==> src/rtl/yuv422_to_tv.sv <==
// YUV422 word-to-byte serialiser for the 8-bit video link.
// Sends each 16-bit pixel low byte first and generates the matching hsync/vsync/frame envelope.
module yuv422_to_tv #(
   parameter int unsigned IMAGE_WIDE = 800,
   parameter int unsigned IMAGE_HIGH = 600,
   parameter int unsigned H_BLANK    = 300,
   parameter int unsigned V_BLANK    = 100
) (
   input  logic        i_clk,
   input  logic        i_rst,
   input  logic        i_enable,
   input  logic        i_clr_err,
   input  logic [15:0] i_data,
   input  logic        i_sof,
   input  logic        i_valid,
   output logic        o_ready,
   output logic [7:0]  o_data,
   output logic        o_hsync,
   output logic        o_vsync,
   output logic        o_frame_done,
   output logic        o_underrun,
   output logic        o_sync_err
);
   localparam int unsigned HACT = 2 * IMAGE_WIDE;
   localparam int unsigned HNUM = HACT + H_BLANK;
   localparam int unsigned VNUM = IMAGE_HIGH + V_BLANK;
   localparam int unsigned HW   = $clog2(HNUM);
   localparam int unsigned VW   = $clog2(VNUM);

   typedef enum logic [1:0] {S_IDLE, S_WAIT_SOF, S_RUN} state_t;

   state_t        r_state, w_state_nxt;
   logic [HW-1:0] r_hcnt;
   logic [VW-1:0] r_vcnt;
   logic [15:0]   r_word;
   logic          r_sof, r_full, r_pix_ok, r_first;
   logic [7:0]    r_data;
   logic          r_hsync, r_vsync, r_frame_done, r_underrun, r_sync_err;

   logic w_run, w_wait, w_vact, w_active, w_even, w_odd, w_origin, w_frame_end;
   logic w_sync_err, w_underrun, w_consume, w_ready, w_hs, w_load_sof;

   assign w_run       = (r_state == S_RUN);
   assign w_wait      = (r_state == S_WAIT_SOF);
   assign w_vact      = (r_vcnt < VW'(IMAGE_HIGH));
   assign w_active    = w_run && w_vact && (r_hcnt < HW'(HACT));
   assign w_even      = w_active && !r_hcnt[0];
   assign w_odd       = w_active && r_hcnt[0];
   assign w_origin    = (r_hcnt == '0) && (r_vcnt == '0);
   assign w_frame_end = w_run && (r_hcnt == HW'(HNUM - 1)) && (r_vcnt == VW'(VNUM - 1));

   // Head-of-queue SOF checks: missing at a later frame start, or present anywhere but the origin.
   assign w_sync_err  = (w_run && w_origin && !r_first && r_full && !r_sof) ||
                        (w_even && r_full && r_sof && !w_origin);
   assign w_underrun  = w_even && !r_full;
   // A pixel is retired only if it was actually on the wire at the preceding even slot.
   assign w_consume   = w_odd && r_pix_ok;
   assign w_ready     = w_wait || (w_run && (!r_full || w_consume));
   assign w_hs        = i_valid && w_ready;
   assign w_load_sof  = w_wait && w_hs && i_sof;

   always_ff @(posedge i_clk) begin
      if (i_rst) r_state <= S_IDLE;
      else       r_state <= w_state_nxt;
   end

   always_comb begin
      w_state_nxt = r_state;
      case (r_state)
         S_IDLE:     if (i_enable) w_state_nxt = S_WAIT_SOF;
         S_WAIT_SOF: if (w_load_sof) w_state_nxt = S_RUN;
         S_RUN: begin
            if (w_sync_err)                    w_state_nxt = S_WAIT_SOF;
            else if (w_frame_end && !i_enable) w_state_nxt = S_IDLE;
         end
         default:    w_state_nxt = S_IDLE;
      endcase
   end

   // Line/frame counters run only while RUN persists; any exit parks them at the origin.
   always_ff @(posedge i_clk) begin
      if (i_rst || !w_run || (w_state_nxt != S_RUN)) begin
         r_hcnt <= '0;
         r_vcnt <= '0;
      end else if (r_hcnt == HW'(HNUM - 1)) begin
         r_hcnt <= '0;
         r_vcnt <= (r_vcnt == VW'(VNUM - 1)) ? '0 : r_vcnt + VW'(1);
      end else begin
         r_hcnt <= r_hcnt + HW'(1);
      end
   end

   // Single-entry holding register.
   always_ff @(posedge i_clk) begin
      if (i_rst) begin
         r_word <= '0;
         r_sof  <= 1'b0;
         r_full <= 1'b0;
      end else if (w_wait) begin
         if (w_load_sof) begin
            r_word <= i_data;
            r_sof  <= 1'b1;
            r_full <= 1'b1;
         end
      end else if (w_run) begin
         if (w_sync_err) begin
            r_full <= 1'b0;
         end else if (w_hs) begin
            r_word <= i_data;
            r_sof  <= i_sof;
            r_full <= 1'b1;
         end else if (w_consume) begin
            r_full <= 1'b0;
         end
      end else begin
         r_full <= 1'b0;
      end
   end

   always_ff @(posedge i_clk) begin
      if (i_rst) begin
         r_pix_ok <= 1'b0;
         r_first  <= 1'b0;
      end else begin
         r_pix_ok <= w_even && r_full && !w_sync_err;
         if (w_load_sof)       r_first <= 1'b1;
         else if (w_frame_end) r_first <= 1'b0;
      end
   end

   // Output stage: one clock behind the counters, forced quiet outside a healthy RUN.
   always_ff @(posedge i_clk) begin
      if (i_rst || !w_run || w_sync_err) begin
         r_data       <= 8'h00;
         r_hsync      <= 1'b0;
         r_vsync      <= 1'b0;
         r_frame_done <= 1'b0;
      end else begin
         r_hsync      <= w_active;
         r_vsync      <= w_vact;
         r_frame_done <= w_frame_end;
         if (w_even && r_full)       r_data <= r_word[7:0];
         else if (w_odd && r_pix_ok) r_data <= r_word[15:8];
         else                        r_data <= 8'h00;
      end
   end

   always_ff @(posedge i_clk) begin
      if (i_rst) begin
         r_underrun <= 1'b0;
         r_sync_err <= 1'b0;
      end else begin
         if (w_underrun)     r_underrun <= 1'b1;
         else if (i_clr_err) r_underrun <= 1'b0;
         if (w_sync_err)     r_sync_err <= 1'b1;
         else if (i_clr_err) r_sync_err <= 1'b0;
      end
   end

   assign o_ready      = w_ready;
   assign o_data       = r_data;
   assign o_hsync      = r_hsync;
   assign o_vsync      = r_vsync;
   assign o_frame_done = r_frame_done;
   assign o_underrun   = r_underrun;
   assign o_sync_err   = r_sync_err;

endmodule
==> config.mk <==
export PLATFORM = ihp-sg13g2
export DESIGN_NAME = yuv422_to_tv
export DESIGN_NICKNAME = d
export VERILOG_FILES = /design/src/rtl/yuv422_to_tv.sv
export SDC_FILE = /design/constraint.sdc
export NUM_CORES = 1
export LEC_CHECK = 0
export ABC_AREA = 1
export BUFFER_PORTS_ARGS = -buffer_cell sg13g2_buf_2
export CAP_MARGIN = 20
export CORE_UTILIZATION = 30
export CTS_BUF_LIST = sg13g2_buf_8
export CTS_CLUSTER_SIZE = 7
export DETAILED_ROUTE_END_ITERATION = 6
export GPL_ROUTABILITY_DRIVEN = 0
export PLACE_DENSITY = 0.5
export REMOVE_ABC_BUFFERS = 1
export SYNTH_ARGS = -nofsm -noshare
export SYNTH_HDL_FRONTEND = slang
export SYNTH_SLANG_ARGS = --single-unit
==> constraint.sdc <==
create_clock -name i_clk -period 2.1 [get_ports i_clk]
set_input_delay 0.42 -clock i_clk [delete_from_list [all_inputs] [get_ports i_clk]]
set_output_delay 0.42 -clock i_clk [all_outputs]
set_load 0.05 [all_outputs]
==> reports/qor.csv, run 1 <==
stage,metric,value,unit
placed_design,dp_cells,450,
cells_and_area,seq_area,2743,µm²
drt,ant_nets,0,
drt,wl,9156,µm
logic_synthesis,synthCells,353,
timing,hold_viol,0,
pwr,ir_worst_vdd,0.003386,V
timing,layout_setup_ws,429.5,ps
timing,fmax,598.6,MHz
placed_design,dp_slack,402.5,ps
cells_and_area,fin_cells,459,
floorplan,nWellTaps,0,
drt,first_iter_violations,64,
cells_and_area,syn_to_final_growth,17.80,%
drt,dr_total_vias,2342,
logic_synthesis,synth.distinct_cells,28,
drt,routed_via_density,5.102,
floorplan,ioPinCount,36,
cells_and_area,final_core_util,36.74,%
cells_and_area,layout.nets,483,
pwr,p_leak,687.6,nW
setup_path,critPathMaxFanout,8,
clocking,h-tree-depth,3,
logic_synthesis,synth_top_area_cell,dfrbpq_1,
global_route,globalRouteTotalUtil,4.681,%
logic_synthesis,synth_top_area_share,51.66,%
logic_synthesis,ys_ff_latch,56,
hold_path,hp-class,reg2reg,
cells_and_area,fill_cells,1142,
drt,dr.pass1.iters,4,
timing,rsz0062_at_grt,false,
setup_path,crit_family,simple AND/OR/NAND/NOR gates,
timing,drv_fanout,0,
global_route,grt_max_degree,9,
floorplan,dieArea,28240,µm²
global_route,grt_antenna_before_repair,0,
setup_path,crit_buf_inv,2,
global_route,overflow,0,
setup_path,slowest_delay,230,ps
floorplan,fp-row-count,34,
cells_and_area,multi_input_area,2210,µm²
timing,setup_viol,0,
outcome,outcome,completed,
timing,max_slew.worst_pin.slew,265.8,ps
timing,fin_worst_skew,3.648,ps
floorplan,core_area,17030,µm²
clocking,cts_root_buffer,buf_8,
timing,tns,0,ps
global_route,grt_pass1_vias,2445,
clocking,clkTransAtPathRegs,30,ps
logic_synthesis,yosysWarningCount,1,
drt,drc,0,
placed_design,dp_hpwl,7158,µm
cells_and_area,drive_gt1_share,13.29,%
floorplan,fp.dieW,168.1,µm
clocking,hold_buffers,0,
logic_synthesis,synth_area,5311,µm²
clocking,numCtsBuffers,9,
drt,wire_per_inst,19.95,µm
setup_path,crit_path_end_kind,register,
setup_path,required,2150,ps
placed_design,io_buffers,35,
global_route,grt_pass1_wl,15030,µm
logic_synthesis,ys_seq_area_share,51.66,%
timing,drv_slew,0,
pwr,p_per_area,357.2,nW/µm²
timing,post-route-period-util,79.55,%
clocking,cts_tree,done,
clocking,cts_setup_buffers,0,
timing,max_slew_margin,89.40,%
clocking,ctsLongestPathBuffers,2,
clocking,cts_resized,0,
clocking,clk_latency,180,ps
clocking,cts.sinks,56,
logic_synthesis,syn_avg_cell_area,15.04,µm²
floorplan,start_util,31.19,%
setup_path,critPathKind,reg2reg,
setup_path,critPathSlowestCell,nand3b_1,
setup_path,cp_cell_sequence,"nor2_1, nand2_1, nor2_1, nand3_1, nand2_1, nand2b_1, nand2_1, nor2_2, nand3b_1, buf_1, buf_1, nor2_1",
cells_and_area,num_antenna_cells,0,
timing,finalCriticalPeriod,1670,ps
setup_path,arrival,1720,ps
job,maxCapViolations,0,
logic_synthesis,synth_area_leaders,"dfrbpq_1, nand2_1, nand3_1",
setup_path,cp-start-kind,register,
floorplan,die_height,168.1,µm
[logic make-up (layout without fill, tap and decap cells)]
kind of cell,Yosys count,after routing,share of synthesized area [%]
buffers and inverters,54,105,6.594
AOI/OAI and AO/OA,26,26,4.880
other,1,56,0.1367
and+or+nand+nor,204,204,33.45
DFF,56,56,51.66
xor gates and xnor gates,12,12,3.280
[where the power goes]
part	switching, mW	total (mW)	internal [mW]
clock	0.258	0.575	0.316
sequential	0.0132	1.51	1.49
combinational	0.0800	0.153	0.0729
total	0.351	2.23	1.88
[per-layer routing]
metal | routed length, µm | track usage [%] | up-vias
Metal5 | 4 | 0 | -
Metal4 | 59 | 0 | 2
Metal3 | 4354 | 7.949 | 14
Metal2 | 4737 | 11.10 | 993
Metal1 | - | - | 1333
[layout by cell type, fill, tap and decap left out, types with 2 or more instances in the layout]
master    instances
a22oi_1           8
nand3b_1          3
buf_1            17
nand2b_1         15
nor2b_1          22
o21ai_1           6
nor4_1            3
nor3_1           28
inv_1            42
buf_8             9
inv_2             2
and2_1            4
nor2_2            3
tiehi            56
dfrbpq_1         56
nand3_1          29
nand2b_2          9
nand2_2           2
nor2_1           34
xnor2_1          10
xor2_1            2
buf_2            35
a21oi_1          10
nand4_1           2
nand2_1          50
[per-stage QoR]
stage | power [mW] | instance area (µm²) | hold slack [ps]
6_report | 2.235 | 6256 | 297.7
4_1_cts | 2.261 | 6256 | 299.9
3_5_place_dp | 1.675 | 6044 | 290.1
3_3_place_gp | 1.673 | 6044 | 292.3
2_1_floorplan | 1.627 | 5603 | 271.7
5_1_grt | 2.324 | 6256 | 322.5
[area by class of cell]
cell class	instances	area share (%)
tie	56	6.497
sequential	56	43.85
clock buffer	9	3.393
inverter	44	3.886
timing repair buffer	52	7.048
multi-input combinational	242	35.32
[Yosys cell counts]
cell and instances:
nand3_1 29, nor2_1 34, buf_8 1, xor2_1 2
buf_4 2, inv_2 2, xnor2_1 10, and2_1 4
nand2b_2 9, nand2_1 50, o21ai_1 6, a21oi_1 10
nand4_1 2, buf_1 5, nand2_2 2, nand2b_1 15
nor2_2 3, tiehi 1, nor3_1 28, dfrbpq_1 56
a21oi_2 1, a22oi_1 8, buf_2 2, nor2b_1 22
nand3b_1 3, a21o_1 1, inv_1 42, nor4_1 3
[path summary, 6_finish.rpt]
| path | from | endpoint | slack [ps] | cells past startpoint |
|---|---|---|---|---|
| setup / recovery | r_hcnt[7]$_SDFF_PP0_ | r_vcnt[8]$_SDFFE_PP0P_ | 430 | 12 |
| hold / removal | r_full$_SDFFE_PP0P_ | r_full$_SDFFE_PP0P_ | 300 | 2 |
| setup reg to reg | r_hcnt[7]$_SDFF_PP0_ | r_vcnt[8]$_SDFFE_PP0P_ | 430 | 12 |
| hold reg to reg | r_full$_SDFFE_PP0P_ | r_full$_SDFFE_PP0P_ | 300 | 2 |
[worst min-delay path, stage by stage (launching register included)]
cell and delay [ps]:
dfrbpq_1 190, a21oi_1 50, nor2_1 30
[registers in the layout, summed over array words and instances, names as in the netlist]
| register | cells |
|---|---|
| r_first | 1 |
| r_sof | 1 |
| r_hcnt | 11 |
| o_vsync | 1 |
| r_word | 16 |
| r_full | 1 |
| o_data | 8 |
| r_state | 2 |
| o_frame_done | 1 |
| o_hsync | 1 |
| r_vcnt | 10 |
| o_sync_err | 1 |
| o_underrun | 1 |
| r_pix_ok | 1 |
Note: power is estimated with default switching activity, not from simulation.
==> inputs of run 2 (changes only) <==
--- a/config.mk
+++ b/config.mk
@@ -5,7 +5,7 @@
 export SDC_FILE = /design/constraint.sdc
 export NUM_CORES = 1
 export LEC_CHECK = 0
-export ABC_AREA = 1
+export ABC_AREA = 0
 export BUFFER_PORTS_ARGS = -buffer_cell sg13g2_buf_2
 export CAP_MARGIN = 20
 export CORE_UTILIZATION = 30
==> constraint.sdc (replaced) <==
create_clock -name i_clk -period 1.6 [get_ports i_clk]
set_input_delay 0.32 -clock i_clk [delete_from_list [all_inputs] [get_ports i_clk]]
set_output_delay 0.32 -clock i_clk [all_outputs]
set_load 0.05 [all_outputs]
==> run 2 against run 1 <==
Against the previous run: non-clock buffer count up 10; critical endpoint is now r_word[14]$_SDFFE_PP0P_; largest cell class unchanged; flip-flop and latch count unchanged; power up 27%; fmax up 12%; combinational power down 12%; largest power group unchanged; worst setup slack worse by 310 ps; via count down 4.9%; clock power up 32%; register-to-register slack worse by 310 ps.
==> reports/qor.csv, run 2 <==
stage,metric,value,unit,change
drt,ant_nets,0,,unchanged
cells_and_area,syn_to_final_growth,18.48,%,
clocking,ctsLongestPathBuffers,2,,unchanged
setup_path,critPathMaxFanout,5,,-3
outcome,outcome,completed,,
timing,max_slew.worst_pin.slew,286.6,ps,+20.84 ps
drt,first_iter_violations,89,,+39%
setup_path,reg2reg_slack,110,ps,-310 ps
cells_and_area,mostFrequentLayoutCells,"tiehi, dfrbpq_1, nor2b_1, buf_2",,
setup_path,critPathKind,reg2reg,,
clocking,cts_root_buffer,buf_8,,
timing,max_slew_margin,88.57,%,-0.83 points
cells_and_area,largest_register,r_word,,
logic_synthesis,synth_area_leaders,"dfrbpq_1, nor2b_1, mux2_1",,
hold_path,whs_path_depth,2,,unchanged
pwr,p_per_area,456.4,nW/µm²,+28%
floorplan,die_height,167.1,µm,-0.58%
setup_path,reg2reg_depth,7,,-5
setup_path,slowest_delay,270,ps,+40 ps
clocking,hold_buffers,0,,unchanged
placed_design,io_buffers,35,,unchanged
timing,fmax,673.4,MHz,+12%
logic_synthesis,yosysWarningCount,1,,unchanged
timing,drv_fanout,0,,unchanged
setup_path,critPathSlowestCell,or4_2,,
floorplan,dieArea,27910,µm²,-1.2%
clocking,cts_tree,done,,
hold_path,hp-class,reg2reg,,
setup_path,arrival,1550,ps,-170 ps
global_route,grt_pass1_vias,2457,,+0.49%
drt,wire_per_inst,22.35,µm,+12%
cells_and_area,layout.cells.most_common,tiehi,,
cells_and_area,largestRegisters,"r_word x16, r_hcnt x11, r_vcnt x10",,
setup_path,rr_startpoint,r_vcnt[7]$_SDFFE_PP0P_,,
logic_synthesis,ys_top_cells_by_count,"dfrbpq_1, nor2b_1, nor2_1",,
setup_path,cp_cell_sequence,"nor3_2, a221oi_1, or4_2, buf_1, a21oi_2, buf_2, mux2_1",,
drt,routed_via_density,5.570,,+9.2%
timing,drv_slew,0,,unchanged
floorplan,core_area,16900,µm²,-0.72%
floorplan,fp.dieW,167.1,µm,-0.58%
logic_synthesis,syn_avg_cell_area,18.11,µm²,+20%
logic_synthesis,ys_ff_latch,56,,unchanged
floorplan,fp-row-count,34,,unchanged
logic_synthesis,synth_top_area_share,52.43,%,+0.77 points
cells_and_area,final_area,6200,µm²,-0.90%
cells_and_area,layout.nets,424,,-12%
timing,hold_viol,0,,unchanged
setup_path,required,1660,ps,-490 ps
drt,dr_total_vias,2228,,-4.9%
floorplan,ioPinCount,36,,unchanged
setup_path,reg2reg_to,r_word[14]$_SDFFE_PP0P_,,
global_route,grt_pass1_wl,14640,µm,-2.6%
drt,dr.pass1.iters,4,,unchanged
clocking,cts.sinks,56,,unchanged
global_route,globalRouteTotalUtil,4.658,%,-0.023 points
cells_and_area,largest_register_ff_count,16,,unchanged
logic_synthesis,ys_seq_area_share,52.43,%,+0.77 points
clocking,h-tree-depth,3,,unchanged
logic_synthesis,synth_area,5233,µm²,-1.5%
clocking,clkTransAtPathRegs,30,ps,about the same
pwr,p_leak,690.5,nW,+0.43%
logic_synthesis,synth_top_area_cell,dfrbpq_1,,
placed_design,dp_slack,164.5,ps,-238.0 ps
timing,finalCriticalPeriod,1485,ps,-185.4 ps
global_route,grt_antenna_before_repair,0,,unchanged
setup_path,crit_path_end_kind,register,,
cells_and_area,fill_cells,1088,,-4.7%
timing,setup_viol,0,,unchanged
placed_design,place_area,5966,µm²,-1.3%
job,maxCapViolations,0,,unchanged
logic_synthesis,ys.flop_type,dfrbpq_1,,
global_route,overflow,0,,unchanged
setup_path,cp-start-kind,register,,
timing,post-route-period-util,92.82,%,+13 points
floorplan,nWellTaps,0,,unchanged
hold_path,min-delay-start,o_sync_err$_SDFFE_PP0P_,,
cells_and_area,drive_gt1_share,14.50,%,+1.2 points
global_route,grt_max_degree,9,,unchanged
hold_path,min_to,o_sync_err$_SDFFE_PP0P_,,
drt,wl,8938,µm,-2.4%
logic_synthesis,synth.distinct_cells,35,,+25%
floorplan,start_util,30.96,%,-0.23 points
timing,tns,0,ps,unchanged
timing,layout_setup_ws,114.9,ps,-314.6 ps
drt,drc,0,,unchanged
logic_synthesis,yosys.cell_count.top_type,dfrbpq_1,,
clocking,clk_latency,180,ps,about the same
timing,fin_worst_skew,4.598,ps,+0.9500 ps
logic_synthesis,synthCells,289,,-18%
cells_and_area,num_antenna_cells,0,,unchanged
pwr,ir_worst_vdd,0.004881,V,+44%
clocking,numCtsBuffers,9,,unchanged
placed_design,dp_hpwl,6743,µm,-5.8%
[run 2: cell count changes in the layout (fill, tap and decap cells not counted), sizes merged, moves of 6 or more]
cell / previous run / this run
nor3: 28 / 22
nand2: 52 / 12
xor2: 2 / 12
nor2: 37 / 25
nand2b: 24 / 5
nand3: 29 / 10
inv: 44 / 8
nor2b: 22 / 35
nor4: 3 / 11
buf: 61 / 71
mux2: 0 / 17
[run 2: kinds of logic after synthesis]
logic type | count (synthesis) | share of synthesized area (%)
buf+inv | 23 | 4.335
flops | 56 | 52.43
compound gates | 31 | 6.339
other cells | 1 | 0.1387
mux | 17 | 6.103
xor+xnor | 19 | 5.271
simple gates | 142 | 25.38
[run 2: worst max path at each step]
stage                     slack [ps]              startpoint                 endpoint
final                            110  r_vcnt[7]$_SDFFE_PP0P_  r_word[14]$_SDFFE_PP0P_
after global routing            -0.6  r_vcnt[7]$_SDFFE_PP0P_     o_data[6]$_SDFF_PP0_
after CTS                         30  r_vcnt[3]$_SDFFE_PP0P_                  o_ready
after detailed placement         160  r_vcnt[7]$_SDFFE_PP0P_  r_word[14]$_SDFFE_PP0P_
after global placement           190   r_state[0]$_SDFF_PP0_   r_word[6]$_SDFFE_PP0P_
after floorplan                 -190  r_vcnt[5]$_SDFFE_PP0P_     r_hcnt[2]$_SDFF_PP0_
[run 2: through the flow]
stage	hold slack, ps	total power, mW	instances	util [%]
2_1_floorplan	280.0	2.037	329	-
3_3_place_gp	289.4	2.089	389	35.29
3_5_place_dp	295.7	2.089	389	35.29
4_1_cts	306.2	2.854	398	36.55
5_1_grt	330.9	2.922	400	36.68
6_report	304.0	2.829	400	36.68
[run 2: worst max-delay path: cells and delay by family (launching register included)]
family                 cells  cell delay (ps)
AND/OR/NAND/NOR            2              370
flip-flops                 1              220
buffers and inverters      2              280
multiplexers               1              170
AO/OA/AOI/OAI              2              320
[run 2: power breakdown]
part	internal (mW)	switching, mW
combinational	0.0662	0.0679
sequential	1.93	0.0111
clock	0.415	0.343
total	2.41	0.422
[run 2: what timing repair did]
action / 4_1_cts / 5_1_grt
resized for setup: 0 / 2
setup buffers: 0 / 2
endpoints found under the setup margin: 0 / 1
[run 2: area by class of cell]
cell class / count / area (µm²) / share of cell area (%)
Timing Repair Buffer: 62 / 537.1 / 8.663
Inverter: 8 / 43.55 / 0.7024
Tie cell: 56 / 406.4 / 6.555
Sequential cell: 56 / 2745 / 44.28
Multi-Input combinational cell: 209 / 2255 / 36.38
Clock buffer: 9 / 212.3 / 3.424
[run 2: routing by layer]
metal | GRT usage (%) | wire, µm | vias up
Metal3 | 7.822 | 4108 | 27
Metal1 | - | - | 1217
Metal4 | 0 | 94 | 0
Metal5 | 0 | 0 | -
Metal2 | 11.17 | 4735 | 984
